**src/rtl/io_timer_irq.sv**
```systemverilog
// io_timer_irq: memory-mapped 16-bit down-counter timer and irq/nmi source on the cpu6502 bus.
// Latency: register writes land on the clk edge of write_next; reads are combinational; irq/nmi lag their cause by one clk.
// Backpressure: none; the CPU bus never stalls, and tick_en alone gates counting.
//
// Ports:
//   clk, reset_n               clock, asynchronous active-low reset
//   tick_en                    count qualifier (CPU clock enable)
//   address                    current CPU address, selects data_o / cs
//   address_next, write_next   next-cycle write target and strobe
//   data_i                     CPU write data
//   cs, data_o                 window hit and read data for address
//   irq, nmi                   registered interrupt lines to the CPU
//
// Register window at BASE_ADDR (8 bytes):
//   +0 CTRL   {3'b0, sw_nmi, sw_irq, tie, cont, run}
//   +1 CNT_LO w: latch[7:0]; r: counter[7:0], snapshots counter[15:8]
//   +2 CNT_HI w: latch[15:8] and load counter; r: snapshot
//   +3 STATUS r: {7'b0, tflag}; w: bit0 clears tflag
//   +4 PRESC  prescaler reload (only with IO_TIMER_PRESCALE_EN)
// Optional feature macro: IO_TIMER_PRESCALE_EN enables the 8-bit prescaler.

module io_timer_irq #(
    parameter logic [15:0] BASE_ADDR   = 16'hbff8,
    parameter logic [15:0] RESET_LATCH = 16'hffff
) (
    input  logic        clk,
    input  logic        reset_n,
    input  logic        tick_en,
    input  logic [15:0] address,
    input  logic [15:0] address_next,
    input  logic        write_next,
    input  logic [7:0]  data_i,
    output logic        cs,
    output logic [7:0]  data_o,
    output logic        irq,
    output logic        nmi
);

    typedef enum logic {
        ST_STOP = 1'b0,
        ST_RUN  = 1'b1
    } state_t;

    state_t      state;
    state_t      state_next;

    logic        cont;
    logic        tie;
    logic        sw_irq;
    logic        sw_nmi;
    logic        tflag;
    logic        tflag_next;
    logic [15:0] latch;
    logic [15:0] counter;
    logic [15:0] cnt_next;
    logic [7:0]  hi_snap;
    logic [7:0]  presc_rd;

    logic        tick_eff;
    logic        underflow;

    // Write decode on the next-cycle address.
    logic        wr_win;
    logic        wr_ctrl;
    logic        wr_lo;
    logic        wr_hi;
    logic        wr_stat;

    assign wr_win  = write_next && (address_next[15:3] == BASE_ADDR[15:3]);
    assign wr_ctrl = wr_win && (address_next[2:0] == 3'd0);
    assign wr_lo   = wr_win && (address_next[2:0] == 3'd1);
    assign wr_hi   = wr_win && (address_next[2:0] == 3'd2);
    assign wr_stat = wr_win && (address_next[2:0] == 3'd3);

    assign cs = (address[15:3] == BASE_ADDR[15:3]);

`ifdef IO_TIMER_PRESCALE_EN
    logic       wr_presc;
    logic [7:0] presc;
    logic [7:0] pc;

    assign wr_presc = wr_win && (address_next[2:0] == 3'd4);

    // Free-running prescaler: one effective tick each time pc is found at 0,
    // giving a period of presc+1 tick_en pulses.
    always_ff @(posedge clk or negedge reset_n) begin
        if (!reset_n) begin
            presc <= 8'h00;
            pc    <= 8'h00;
        end else if (wr_presc) begin
            presc <= data_i;
            pc    <= data_i;
        end else if (tick_en) begin
            if (pc == 8'h00) begin
                pc <= presc;
            end else begin
                pc <= pc - 8'd1;
            end
        end
    end

    assign tick_eff = tick_en && (pc == 8'h00);
    assign presc_rd = presc;
`else
    assign tick_eff = tick_en;
    assign presc_rd = 8'h00;
`endif

    assign underflow = (state == ST_RUN) && tick_eff && (counter == 16'h0000);

    always_ff @(posedge clk or negedge reset_n) begin
        if (!reset_n) begin
            state <= ST_STOP;
        end else begin
            state <= state_next;
        end
    end

    // Priority, lowest to highest: counting, CTRL write, STATUS clear, CNT_HI load.
    always_comb begin
        state_next = state;
        cnt_next   = counter;
        tflag_next = tflag;

        if ((state == ST_RUN) && tick_eff) begin
            if (counter == 16'h0000) begin
                tflag_next = 1'b1;
                if (cont) begin
                    cnt_next = latch;
                end else begin
                    cnt_next   = 16'h0000;
                    state_next = ST_STOP;
                end
            end else begin
                cnt_next = counter - 16'd1;
            end
        end

        if (wr_ctrl) begin
            state_next = data_i[0] ? ST_RUN : ST_STOP;
            // Stopping on the underflow edge leaves the counter at 0 rather than reloading.
            if (!data_i[0] && underflow) begin
                cnt_next = counter;
            end
        end

        // An underflow on the same edge as a clear keeps the flag set.
        if (wr_stat && data_i[0] && !underflow) begin
            tflag_next = 1'b0;
        end

        if (wr_hi) begin
            cnt_next   = {data_i, latch[7:0]};
            tflag_next = 1'b0;
        end
    end

    always_ff @(posedge clk or negedge reset_n) begin
        if (!reset_n) begin
            cont    <= 1'b0;
            tie     <= 1'b0;
            sw_irq  <= 1'b0;
            sw_nmi  <= 1'b0;
            tflag   <= 1'b0;
            latch   <= RESET_LATCH;
            counter <= RESET_LATCH;
            hi_snap <= 8'h00;
            irq     <= 1'b0;
            nmi     <= 1'b0;
        end else begin
            tflag   <= tflag_next;
            counter <= cnt_next;
            if (wr_ctrl) begin
                cont   <= data_i[1];
                tie    <= data_i[2];
                sw_irq <= data_i[3];
                sw_nmi <= data_i[4];
            end
            if (wr_lo) begin
                latch[7:0] <= data_i;
            end
            if (wr_hi) begin
                latch[15:8] <= data_i;
            end
            // Reading CNT_LO freezes the high byte so a following CNT_HI read is coherent.
            if (cs && (address[2:0] == 3'd1)) begin
                hi_snap <= counter[15:8];
            end
            irq <= (tflag & tie) | sw_irq;
            nmi <= sw_nmi;
        end
    end

    always_comb begin
        data_o = 8'h00;
        if (cs) begin
            case (address[2:0])
                3'd0:    data_o = {3'b000, sw_nmi, sw_irq, tie, cont, (state == ST_RUN)};
                3'd1:    data_o = counter[7:0];
                3'd2:    data_o = hi_snap;
                3'd3:    data_o = {7'b0000000, tflag};
                3'd4:    data_o = presc_rd;
                default: data_o = 8'h00;
            endcase
        end
    end

endmodule
```
**config.mk**
```make
export PLATFORM = asap7
export DESIGN_NAME = io_timer_irq
export DESIGN_NICKNAME = d
export VERILOG_FILES = /design/src/rtl/io_timer_irq.sv
export SDC_FILE = /design/constraint.sdc
export NUM_CORES = 1
export LEC_CHECK = 0
export ABC_CLOCK_PERIOD_IN_PS = 376
export BUFFER_PORTS_ARGS = -buffer_cell BUFx2_ASAP7_75t_R
export CORE_UTILIZATION = 30
export CORNER = TC
export DETAILED_ROUTE_END_ITERATION = 10
export PLACE_DENSITY_LB_ADDON = 0.25
export SLEW_MARGIN = 20
export SYNTH_ARGS = -nofsm -noshare
export SYNTH_HDL_FRONTEND = slang
export SYNTH_SLANG_ARGS = --single-unit
```
**constraint.sdc**
```tcl
# times in ps, capacitances in fF
create_clock -name clk -period 376 [get_ports clk]
set_input_delay 75.2 -clock clk [delete_from_list [all_inputs] [get_ports clk]]
set_output_delay 75.2 -clock clk [all_outputs]
set_load 3 [all_outputs]
```
# Word level (Yosys, flattened, before mapping)
# Cells that the tools add are included.
[classes] add_sub_neg=1 mul=0 div_mod_pow=0 magnitude_cmp=0 eq_ne=10 shift=0 mux=17 bitwise=2 reduce_logical=22
[op_table] operator="2-to-1 mux 16 bit" count=6
[op_table] operator="case mux 8 bit (4 select lines)" count=1
[op_table] operator="== test 13 bit (second input constant)" count=2
[op_table] operator="zero test 16 bit" count=1
[op_table] operator="subtractor 16 x 1 -> 16 bit (second input constant)" count=1
[op_table] operator="== test 3 x 2 -> 1 bit (second input constant)" count=4
[op_table] operator="logical AND 1 bit" count=11
[op_table] operator="2-to-1 mux 1 bit" count=9
[op_table] operator="2-to-1 mux 8 bit" count=1
[op_table] operator="== test 3 x 1 -> 1 bit (second input constant)" count=2
[op_table] operator="zero test 3 bit" count=2
[op_table] operator="nonzero test 3 bit" count=2
[op_table] operator="nonzero test 2 bit" count=2
[op_table] operator="!= test 3 bit (second input constant)" count=1
[op_table] operator="AND reduction 3 bit" count=1
[op_table] operator="zero test 1 bit" count=2
[op_table] operator="!= test 2 x 1 -> 1 bit (second input constant)" count=1
[op_table] operator="AND reduction 2 bit" count=1
[op_table] operator="AND 1 bit" count=1
[op_table] operator="bitwise OR 1 bit" count=1
[word_totals] ff_bits=48 latchBits=0 ram_bits=0 rom_bits=0 input_bits=44 out_inout_bits=11 elab_cells=64 memories=0

# Depth between registers and ports, before layout
# Gate-level depths: netlist (run 1).
[logic_depth] ltp_word=7 depth_mapped=8

# Worst setup path before layout (run 1)
# OpenSTA, ideal clock, no wires.
[synth_timing] path_type="input to output" start="in address[1]" end="out data_o[3]" arrival_time_ps=260.1 path_slack_ps=40.7 cell_stages=6 path_buffers=1 cell_sequence="BUFx3 INVx1 NAND2x1 INVx1 AO32x1 AND2x2"
[synth_between] elab_chain_len=3 elab_cells_between_ends=6
[synth_rtl] element="start, declared" line="29" text="input logic [15:0] address,"
[synth_rtl] element="== test 3 x 1 -> 1 bit (tied with other cells)" line="197" text="case (address[2:0])"
[synth_rtl] element="case mux 8 bit (4 select lines) (*)" line="197"
[synth_rtl] element="2-to-1 mux 8 bit (*)" line="196" text="if (cs) begin"
[synth_rtl] element="end, declared" line="34" text="output logic [7:0] data_o,"
# Every way passes the cells marked *; elsewhere a longest branch is shown, timed or not.

# Worst setup path in the final report (run 1)
[layout_timing] start="reg counter[0]" end="out data_o[0]"
[layout_between] elab_chain_len=2
[layout_rtl] element="start, declared" line="54" text="logic [15:0] counter;"
[layout_rtl] element="start signal, assigned" line="172" text="counter <= cnt_next;"
[layout_rtl] element="case mux 8 bit (4 select lines)" line="197"
[layout_rtl] element="2-to-1 mux 8 bit" line="196"
# No other way between the ends.

==> results of run 1 <==
## per-layer routing
layer / wire (µm) / global-route usage, % / vias to the layer above
M1: - / - / 1294
M2: 444 / 15.73 / 1921
M3: 450 / 11.78 / 187
M4: 105 / 2.195 / 10
M5: 13 / 1.135 / 0
M6: 0 / 0 / 0
M7: 0 / 0 / -
## report_power, final
part / internal (mW) / leakage [nW] / switching, mW
Sequential: 0.143 / 9.53 / 0.00947
Clock: 0.0420 / 1.07 / 0.0457
Combinational: 0.0455 / 34.7 / 0.0511
Total: 0.231 / 45.3 / 0.106
## per-stage QoR
stage | hold WS [ps] | util, % | instances
floorplan | 48.53 | - | 358
global route | 34.30 | 37.82 | 516
global placement | 56.22 | 37.23 | 509
finish | 34.59 | 37.82 | 516
CTS | 35.67 | 37.82 | 516
detailed placement | 56.29 | 37.23 | 509
## worst max-delay path, cell delays in order, from the launching register on
cell and delay [ps]:
DFFASRHQNx1 69, BUFx3 31, AND2x2 23, AO21x1 24, OAI22x1 14, OA211x2 29
BUFx2 23
## cell usage after synthesis (2+ instances only)
master       instances
NAND3x1              2
AO32x1               3
NOR2x1              19
OR3x1                3
AND2x2              18
AND5x2               4
OA211x2              6
AOI21x1             11
AND4x2               7
NAND2x1             18
AND5x1               4
BUFx2                3
OAI22x1             13
XOR2x2               2
OR2x2                6
OA22x2               2
XNOR2x2              2
AND3x1              29
BUFx3                5
OR4x1                2
AND4x1               7
AO21x1              29
INVx1               27
OA21x2              20
DFFASRHQNx1         48
BUFx6f               5
OAI21x1              9
## kinds of logic (layout without fill, tap and decap cells)
| group | count (synthesis) | after routing | synth area share [%] |
|---|---|---|---|
| compound gates | 97 | 97 | 24.17 |
| simple gates | 121 | 121 | 27.40 |
| flops | 48 | 48 | 41.09 |
| xor+xnor | 4 | 4 | 1.449 |
| buf+inv | 40 | 110 | 5.795 |
| other cells | 1 | 48 | 0.09878 |
## worst paths after layout
path	startpoint	endpoint	slack [ps]	depth (start not counted)
setup / recovery	counter[0]	data_o[0]	31	6
hold / removal	reset_n	hi_snap[7]	35	2
setup reg to reg	counter[4]	counter[0]	43	7
hold reg to reg	latch[12]	latch[12]	56	1
max in group asynchronous	reset_n	counter[1]	269	2
min in group clk	data_i[7]	latch[7]	37	2
## state kept, by name (all words and copies together) (netlist names)
signal / cells
tie: 1
hi_snap: 8
nmi: 1
cont: 1
sw_irq: 1
sw_nmi: 1
tflag: 1
irq: 1
counter: 16
latch: 16
state: 1
## cell type report
type,count,area (µm²)
Tie cell,48,2.100
Fill cell,727,89.35
Clock buffer,7,0.8602
Tap cell,88,2.566
Inverter,27,1.181
Multi-Input combinational cell,222,23.47
Timing Repair Buffer,76,5.978
Sequential cell,48,18.20
==> impl_metrics.ini, run 1 <==
[run_status]
status = finished, final reports clean

[final_layout]
syn2layout_area_growth_pct = 22.75
drive_gt1_share_pct = 35.51
layout_common_cells = 54 x BUFx2, 48 x DFFASRHQNx1, 48 x TIEHIx1
fin_area_um2 = 54.35
layout.nets = 472
final_common_cell = BUFx2
diodes = 0

[power_and_ir_drop]
p_leak_nw = 45.31
power_density_nw_per_um2 = 6202
max-vdd-ir-drop_uv = 2035
power_mw = 0.3371

[die]
fp.dieH_um = 14.15
rows = 44
dieArea_um2 = 200.2
io_pins = 55
start_util_pct = 30.81
chipWidth_um = 14.15
core_um2 = 143.7

[synth]
synth_area_um2 = 44.28
syn_area_per_cell_um2 = 0.1424
ys_ff_latch = 48
ys_top_cells_by_area = DFFASRHQNx1 41%, AND3x1 5.7%, AO21x1 5.7%
synth_top_area_share_pct = 41.09
ys.flop_type = DFFASRHQNx1
yosysWarnings = 1
synth_cell_types = 34
synth_area_leader_cell = DFFASRHQNx1
postSynthCellCount = 311
ys_seq_area_share_pct = 41.09
async_flop_share_pct = 100.0

[sta]
fin_setup_tns_ps = 0
drv_slew = 0
fin_worst_skew_ps = 4.147
setup_slack_ps = 30.56
max_freq_ghz = 2.895
layout_min_cycle_time_ps = 345.4
rsz0062_at_grt = false
setup_viol = 0
finalHoldViolations = 0
finalCritPeriodShare_pct = 91.87
tightest_slew_ps = 121.4
max_slew_margin_pct = 62.07

[global_routing]
overflow = 0
grt_max_degree = 49
grtUsageTotal_pct = 6.303
grt_pass1_vias = 3095
grt_pass1_wl_mm = 1.589

[placed_design]
detailedPlace.worstSlack_ps = 19.02
dpl.hpwl_um = 779.1
io_buffers = 54
placed_area_um2 = 53.49
place_congestion = 0.5741

[clocking]
postCtsSetupRepairBufs = 0
ctsHtreeMaxLevel = 2
cts_tree = built
clk_pin_slew_ps = 26
post_cts_resized = 0
hold_buffers = 0
clock_path_buffers = 2
cts.sinks = 48
root_buffer = BUFx4
numCtsBuffers = 5
clk_latency_ps = 58

[route]
drc_errors = 0
first_pass_iters = 3
ant_nets = 0
via_per_inst = 6.612
wl_mm = 1.013
dr.first_iter.drc_count = 73
wl_per_cell_um = 1.963
via_count = 3412

[setup_path]
arrival_ps = 270
worst-setup-path-type = flop to primary output
critPathCaptureType = primary output
path_max_fanout = 6
crit_required_ps = 301
startpoint_type = flop

[worst_hold_path]
hold_path.class = input pin to asynchronous set/reset pin

[run]
max-cap-violations = 0
(Power assumes the default switching activity.)
==> inputs of run 2 (changes only) <==
--- a/config.mk
+++ b/config.mk
@@ -7,6 +7,7 @@
 export LEC_CHECK = 0
 export ABC_CLOCK_PERIOD_IN_PS = 376
 export BUFFER_PORTS_ARGS = -buffer_cell BUFx2_ASAP7_75t_R
+export CORE_ASPECT_RATIO = 2
 export CORE_UTILIZATION = 30
 export CORNER = TC
 export DETAILED_ROUTE_END_ITERATION = 10
==> run 2 against run 1 <==
Compared with the run above:
- via count decreased by 2.7%
- total power decreased by 2.5%
- die area increased by 1.5%
- critical path depth unchanged
- register-to-register slack got worse by 6 ps
- critical endpoint unchanged
- highest routed layer unchanged
==> impl_metrics.ini, run 2 (synthesis results as in run 1) <==
[placed_design]
detailedPlace.worstSlack_ps = 19.89
io_buffers = 54
place_congestion = 0.5379
dpl.hpwl_um = 908.6

[route]
dr_wl_m4_um = 66
drc_errors = 0
via_per_inst = 5.920
m3_length_um = 642
wl_m2_um = 346
wl_per_cell_um = 1.929
wl_mm = 1.082
first_pass_iters = 3
ant_nets = 0
dr.first_iter.drc_count = 44
via_count = 3321

[die]
core_um2 = 145.1
rows = 63
chipWidth_um = 10.59
fp.dieH_um = 19.18
start_util_pct = 30.51
io_pins = 55
dieArea_um2 = 203.1

[setup_path]
reg2reg_slack_ps = 37
crit_required_ps = 301
rr_endpoint = counter[11]
startpoint_type = flop
arrival_ps = 274
critPathCaptureType = primary output
worst-setup-path-type = flop to primary output
r2r-start = counter[3]
path_max_fanout = 6
r2r_cells = 6

[clocking]
postCtsSetupRepairBufs = 0
cts_tree = built
clk_latency_ps = 60
ctsHtreeMaxLevel = 2
hold_buffers = 0
clk_pin_slew_ps = 29
post_cts_resized = 0
cts.sinks = 48
clock_path_buffers = 2
root_buffer = BUFx4
numCtsBuffers = 5

[sta]
tightest_slew_ps = 117.6
fin_setup_tns_ps = 0
drv_slew = 0
fin_worst_skew_ps = 3.883
setup_slack_ps = 26.63
setup_viol = 0
rsz0062_at_grt = false
finalCritPeriodShare_pct = 92.92
max_slew_margin_pct = 63.25
whs_ps = 25.22
layout_min_cycle_time_ps = 349.4
max_freq_ghz = 2.862
finalHoldViolations = 0

[power_and_ir_drop]
switching_share_pct = 34.04
max-vdd-ir-drop_uv = 2229
p_leak_nw = 46.07
power_density_nw_per_um2 = 5883
p_comb_share_pct = 29.4
pwr-share-seq_pct = 46.4
internal_power_mw = 0.2167
p_clk_share_pct = 24.1
p_sw_mw = 0.1118

[global_routing]
grt_pass1_wl_mm = 1.649
overflow = 0
grt_max_degree = 22
grt_pass1_vias = 3228
grtUsageTotal_pct = 6.630

[final_layout]
drive_gt1_share_pct = 36.55
syn2layout_area_growth_pct = 26.15
diodes = 0
fillers = 793
layout.nets = 478
layout_common_cells = 54 x BUFx2, 48 x DFFASRHQNx1, 48 x TIEHIx1
top_regs = counter (16), latch (16), hi_snap (8)
final_common_cell = BUFx2

[run]
max-cap-violations = 0

[run_status]
status = finished, final reports clean

[worst_hold_path]
hold_path.class = input pin to asynchronous set/reset pin
==> run 2: cell types whose count changed in the layout (fill, tap and decap cells not counted) <==
cell / previous run / this run
INVx3: 0 / 3
BUFx3: 20 / 26
BUFx8: 2 / 0
==> run 2: worst max-delay path, stage by stage, from the launching register on <==
cell and delay (ps):
DFFASRHQNx1 70, BUFx3 31, AND2x2 23, AO21x1 24
OAI22x1 14, OA211x2 29, BUFx2 23
==> run 2: through the flow <==
step,area [µm²],cells,total power [mW],utilization (%)
6_report,55.86,561,0.3286,38.49
5_1_grt,55.86,561,0.3384,38.49
4_1_cts,55.86,561,0.3301,38.49
3_5_place_dp,55.13,553,0.2535,37.98
3_3_place_gp,55.13,553,0.2531,37.98
2_1_floorplan,46.34,358,0.2203,-
==> run 2: how the worst max path moves through the flow <==
stage,from,end,slack [ps],depth (start not counted)
4_1_cts,counter[0],data_o[0],25,6
2_1_floorplan,address[1],data_o[3],41,6
3_5_place_dp,write_next,counter[15],20,7
3_3_place_gp,write_next,counter[15],23,7
6_report,counter[0],data_o[0],27,6
5_1_grt,counter[0],data_o[0],17,6
==> run 2: layout make-up <==
| cell class | count | area (µm²) | share of cell area [%] |
|---|---|---|---|
| Multi-Input combinational cell | 222 | 23.47 | 42.03 |
| Clock inverter | 3 | 0.2187 | 0.3915 |
| Clock buffer | 5 | 0.5103 | 0.9136 |
| Sequential cell | 48 | 18.20 | 32.58 |
| Inverter | 27 | 1.181 | 2.114 |
| Timing Repair Buffer | 82 | 6.503 | 11.64 |
| Tap cell | 126 | 3.674 | 6.578 |
| Tie cell | 48 | 2.100 | 3.759 |
==> run 2: power by group through the flow <==
stage / Clock, mW / Combinational, mW / Sequential, mW
after floorplan: 0 / 0.0580 / 0.162
after global placement: 0 / 0.0959 / 0.157
after detailed placement: 0 / 0.0963 / 0.157
after CTS: 0.0807 / 0.0966 / 0.153
after global routing: 0.0841 / 0.101 / 0.153
final: 0.0793 / 0.0967 / 0.153
==> run 2: layer usage <==
metal,track usage [%],share of wire [%],vias to the layer above
M4,1.384,6.1,14
M7,0,0,-
M6,0,0,0
M3,16.52,59,136
M2,11.51,32,1864
M5,2.171,2.5,0
M1,-,-,1307
==> inputs of run 3 (changes only) <==
--- a/config.mk
+++ b/config.mk
@@ -10,6 +10,7 @@
 export CORE_ASPECT_RATIO = 2
 export CORE_UTILIZATION = 30
 export CORNER = TC
+export CTS_BUF_LIST = BUFx16f_ASAP7_75t_R
 export DETAILED_ROUTE_END_ITERATION = 10
 export PLACE_DENSITY_LB_ADDON = 0.25
 export SLEW_MARGIN = 20
==> run 3 against run 2 <==
Compared with the run above:
- register-to-register slack barely moved
- worst hold slack improved by 23 ps
- utilization rose by 0.75 points
- worst setup slack improved by 11 ps
- combinational power barely moved
- largest cell class unchanged
- largest power group is now the clock network
- highest routed layer unchanged
==> impl_metrics.ini, run 3 (synthesis results as in run 1) <==
[setup_path]
critPathCaptureType = primary output
crit_required_ps = 301
max_stage_delay_ps = 36
arrival_ps = 263
worst-setup-path-type = input pin to primary output
cp_num_buf_inv = 2
startpoint_type = input pin
path_max_fanout = 9
worstPathCellList = BUFx2 -> AND4x1 -> AND3x1 -> AND3x1 -> AND2x2 -> OA21x2 -> BUFx2
worst_path_dominant_cell_family = simple AND/OR/NAND/NOR gates
crit_slowest_cell = AND2x2

[sta]
finalHoldViolations = 0
fin_worst_skew_ps = 3.064
fin_setup_tns_ps = 0
max_slew_margin_pct = 63.45
layout_min_cycle_time_ps = 338.5
whs_ps = 48.15
tightest_slew_ps = 117.0
setup_viol = 0
drv_slew = 0
rsz0062_at_grt = false
max_freq_ghz = 2.954
finalCritPeriodShare_pct = 90.04

[clocking]
clk_pin_slew_ps = 12
hold_buffers = 0
root_buffer = BUFx16f
post_cts_resized = 0
clock_path_buffers = 2
ctsHtreeMaxLevel = 2
clk_latency_ps = 42
postCtsSetupRepairBufs = 0
cts.sinks = 48
cts_tree = built
numCtsBuffers = 5

[route]
wl_m2_um = 347
m3_length_um = 647
wl_per_cell_um = 1.939
drc_errors = 0
dr.first_iter.drc_count = 33
wl_mm = 1.088
first_pass_iters = 2
dr_wl_m4_um = 65
ant_nets = 0
via_count = 3308
via_per_inst = 5.897

[power_and_ir_drop]
p_leak_nw = 48.03
max-vdd-ir-drop_uv = 2602
power_density_nw_per_um2 = 7141

[placed_design]
place_congestion = 0.5379
dpl.hpwl_um = 908.6
io_buffers = 54

[global_routing]
grt_max_degree = 22
grt_pass1_wl_mm = 1.654
overflow = 0
grt_pass1_vias = 3248
grtUsageTotal_pct = 6.672

[run_status]
status = finished, final reports clean

[final_layout]
layout.nets = 478
final_common_cell = BUFx2
syn2layout_area_growth_pct = 28.62
drive_gt1_share_pct = 36.55
top_regs = counter (16), latch (16), hi_snap (8)
layout_common_cells = 54 x BUFx2, 48 x DFFASRHQNx1, 48 x TIEHIx1
diodes = 0

[die]
fp.dieH_um = 19.18
chipWidth_um = 10.59
rows = 63
start_util_pct = 30.51
dieArea_um2 = 203.1
io_pins = 55
core_um2 = 145.1

[run]
max-cap-violations = 0

[worst_hold_path]
hold_path.class = input pin to asynchronous set/reset pin
[run 3: cell count changes in the layout (fill, tap and decap cells not counted)]
| cell | delta |
|---|---|
| BUFx4 | -5 |
| BUFx16f | +5 |
[run 3: worst paths after layout]
path	startpoint	endpoint	slack (ps)	depth (start not counted)
max in group asynchronous	reset_n	counter[14]	225	2
min	reset_n	nmi	48	1
max	address[9]	data_o[4]	37	7
min reg2reg	latch[12]	latch[12]	56	1
max reg2reg	counter[3]	counter[11]	38	6
min in group clk	data_i[7]	latch[7]	56	2
[run 3: area by class of cell]
class	count	area (µm²)
inverters	27	1.181
multi-input cells	222	23.47
repair buffers	82	6.503
flip-flops and latches	48	18.20
clock buffers	5	1.604
tie cells	48	2.100
fillers	790	88.18
clock inverters	3	0.2187
well taps	126	3.674
[run 3: through the flow]
stage	setup slack (ps)	instance area (µm²)	util, %	power (mW)	instances
after CTS	37.91	56.95	39.24	0.4088	561
after global placement	22.83	55.13	37.98	0.2531	553
final	37.46	56.95	39.24	0.4067	561
after global routing	31.80	56.95	39.24	0.4174	561
after detailed placement	19.89	55.13	37.98	0.2535	553
after floorplan	40.69	46.34	-	0.2203	358
[run 3: layer usage]
layer	share of wire, %	GRT usage, %
M4	6.0	1.444
M6	0	0
M2	32	11.51
M5	2.6	2.292
M7	0	0
M3	59	16.56
[run 3: power by group]
part           leakage, nW  switching [mW]  total, mW  internal (mW)
Clock                 2.79          0.0606      0.156         0.0950
Sequential            9.53         0.00925      0.154          0.145
Combinational         35.7          0.0509     0.0968         0.0459
[run 3: worst register-to-register path: cells and delay by family, from the launching register on]
family | cells | stage delay (ps)
and+or+nand+nor | 3 | 149
AOI/OAI and AO/OA | 2 | 73
DFF | 1 | 63
buffers and inverters | 1 | 37
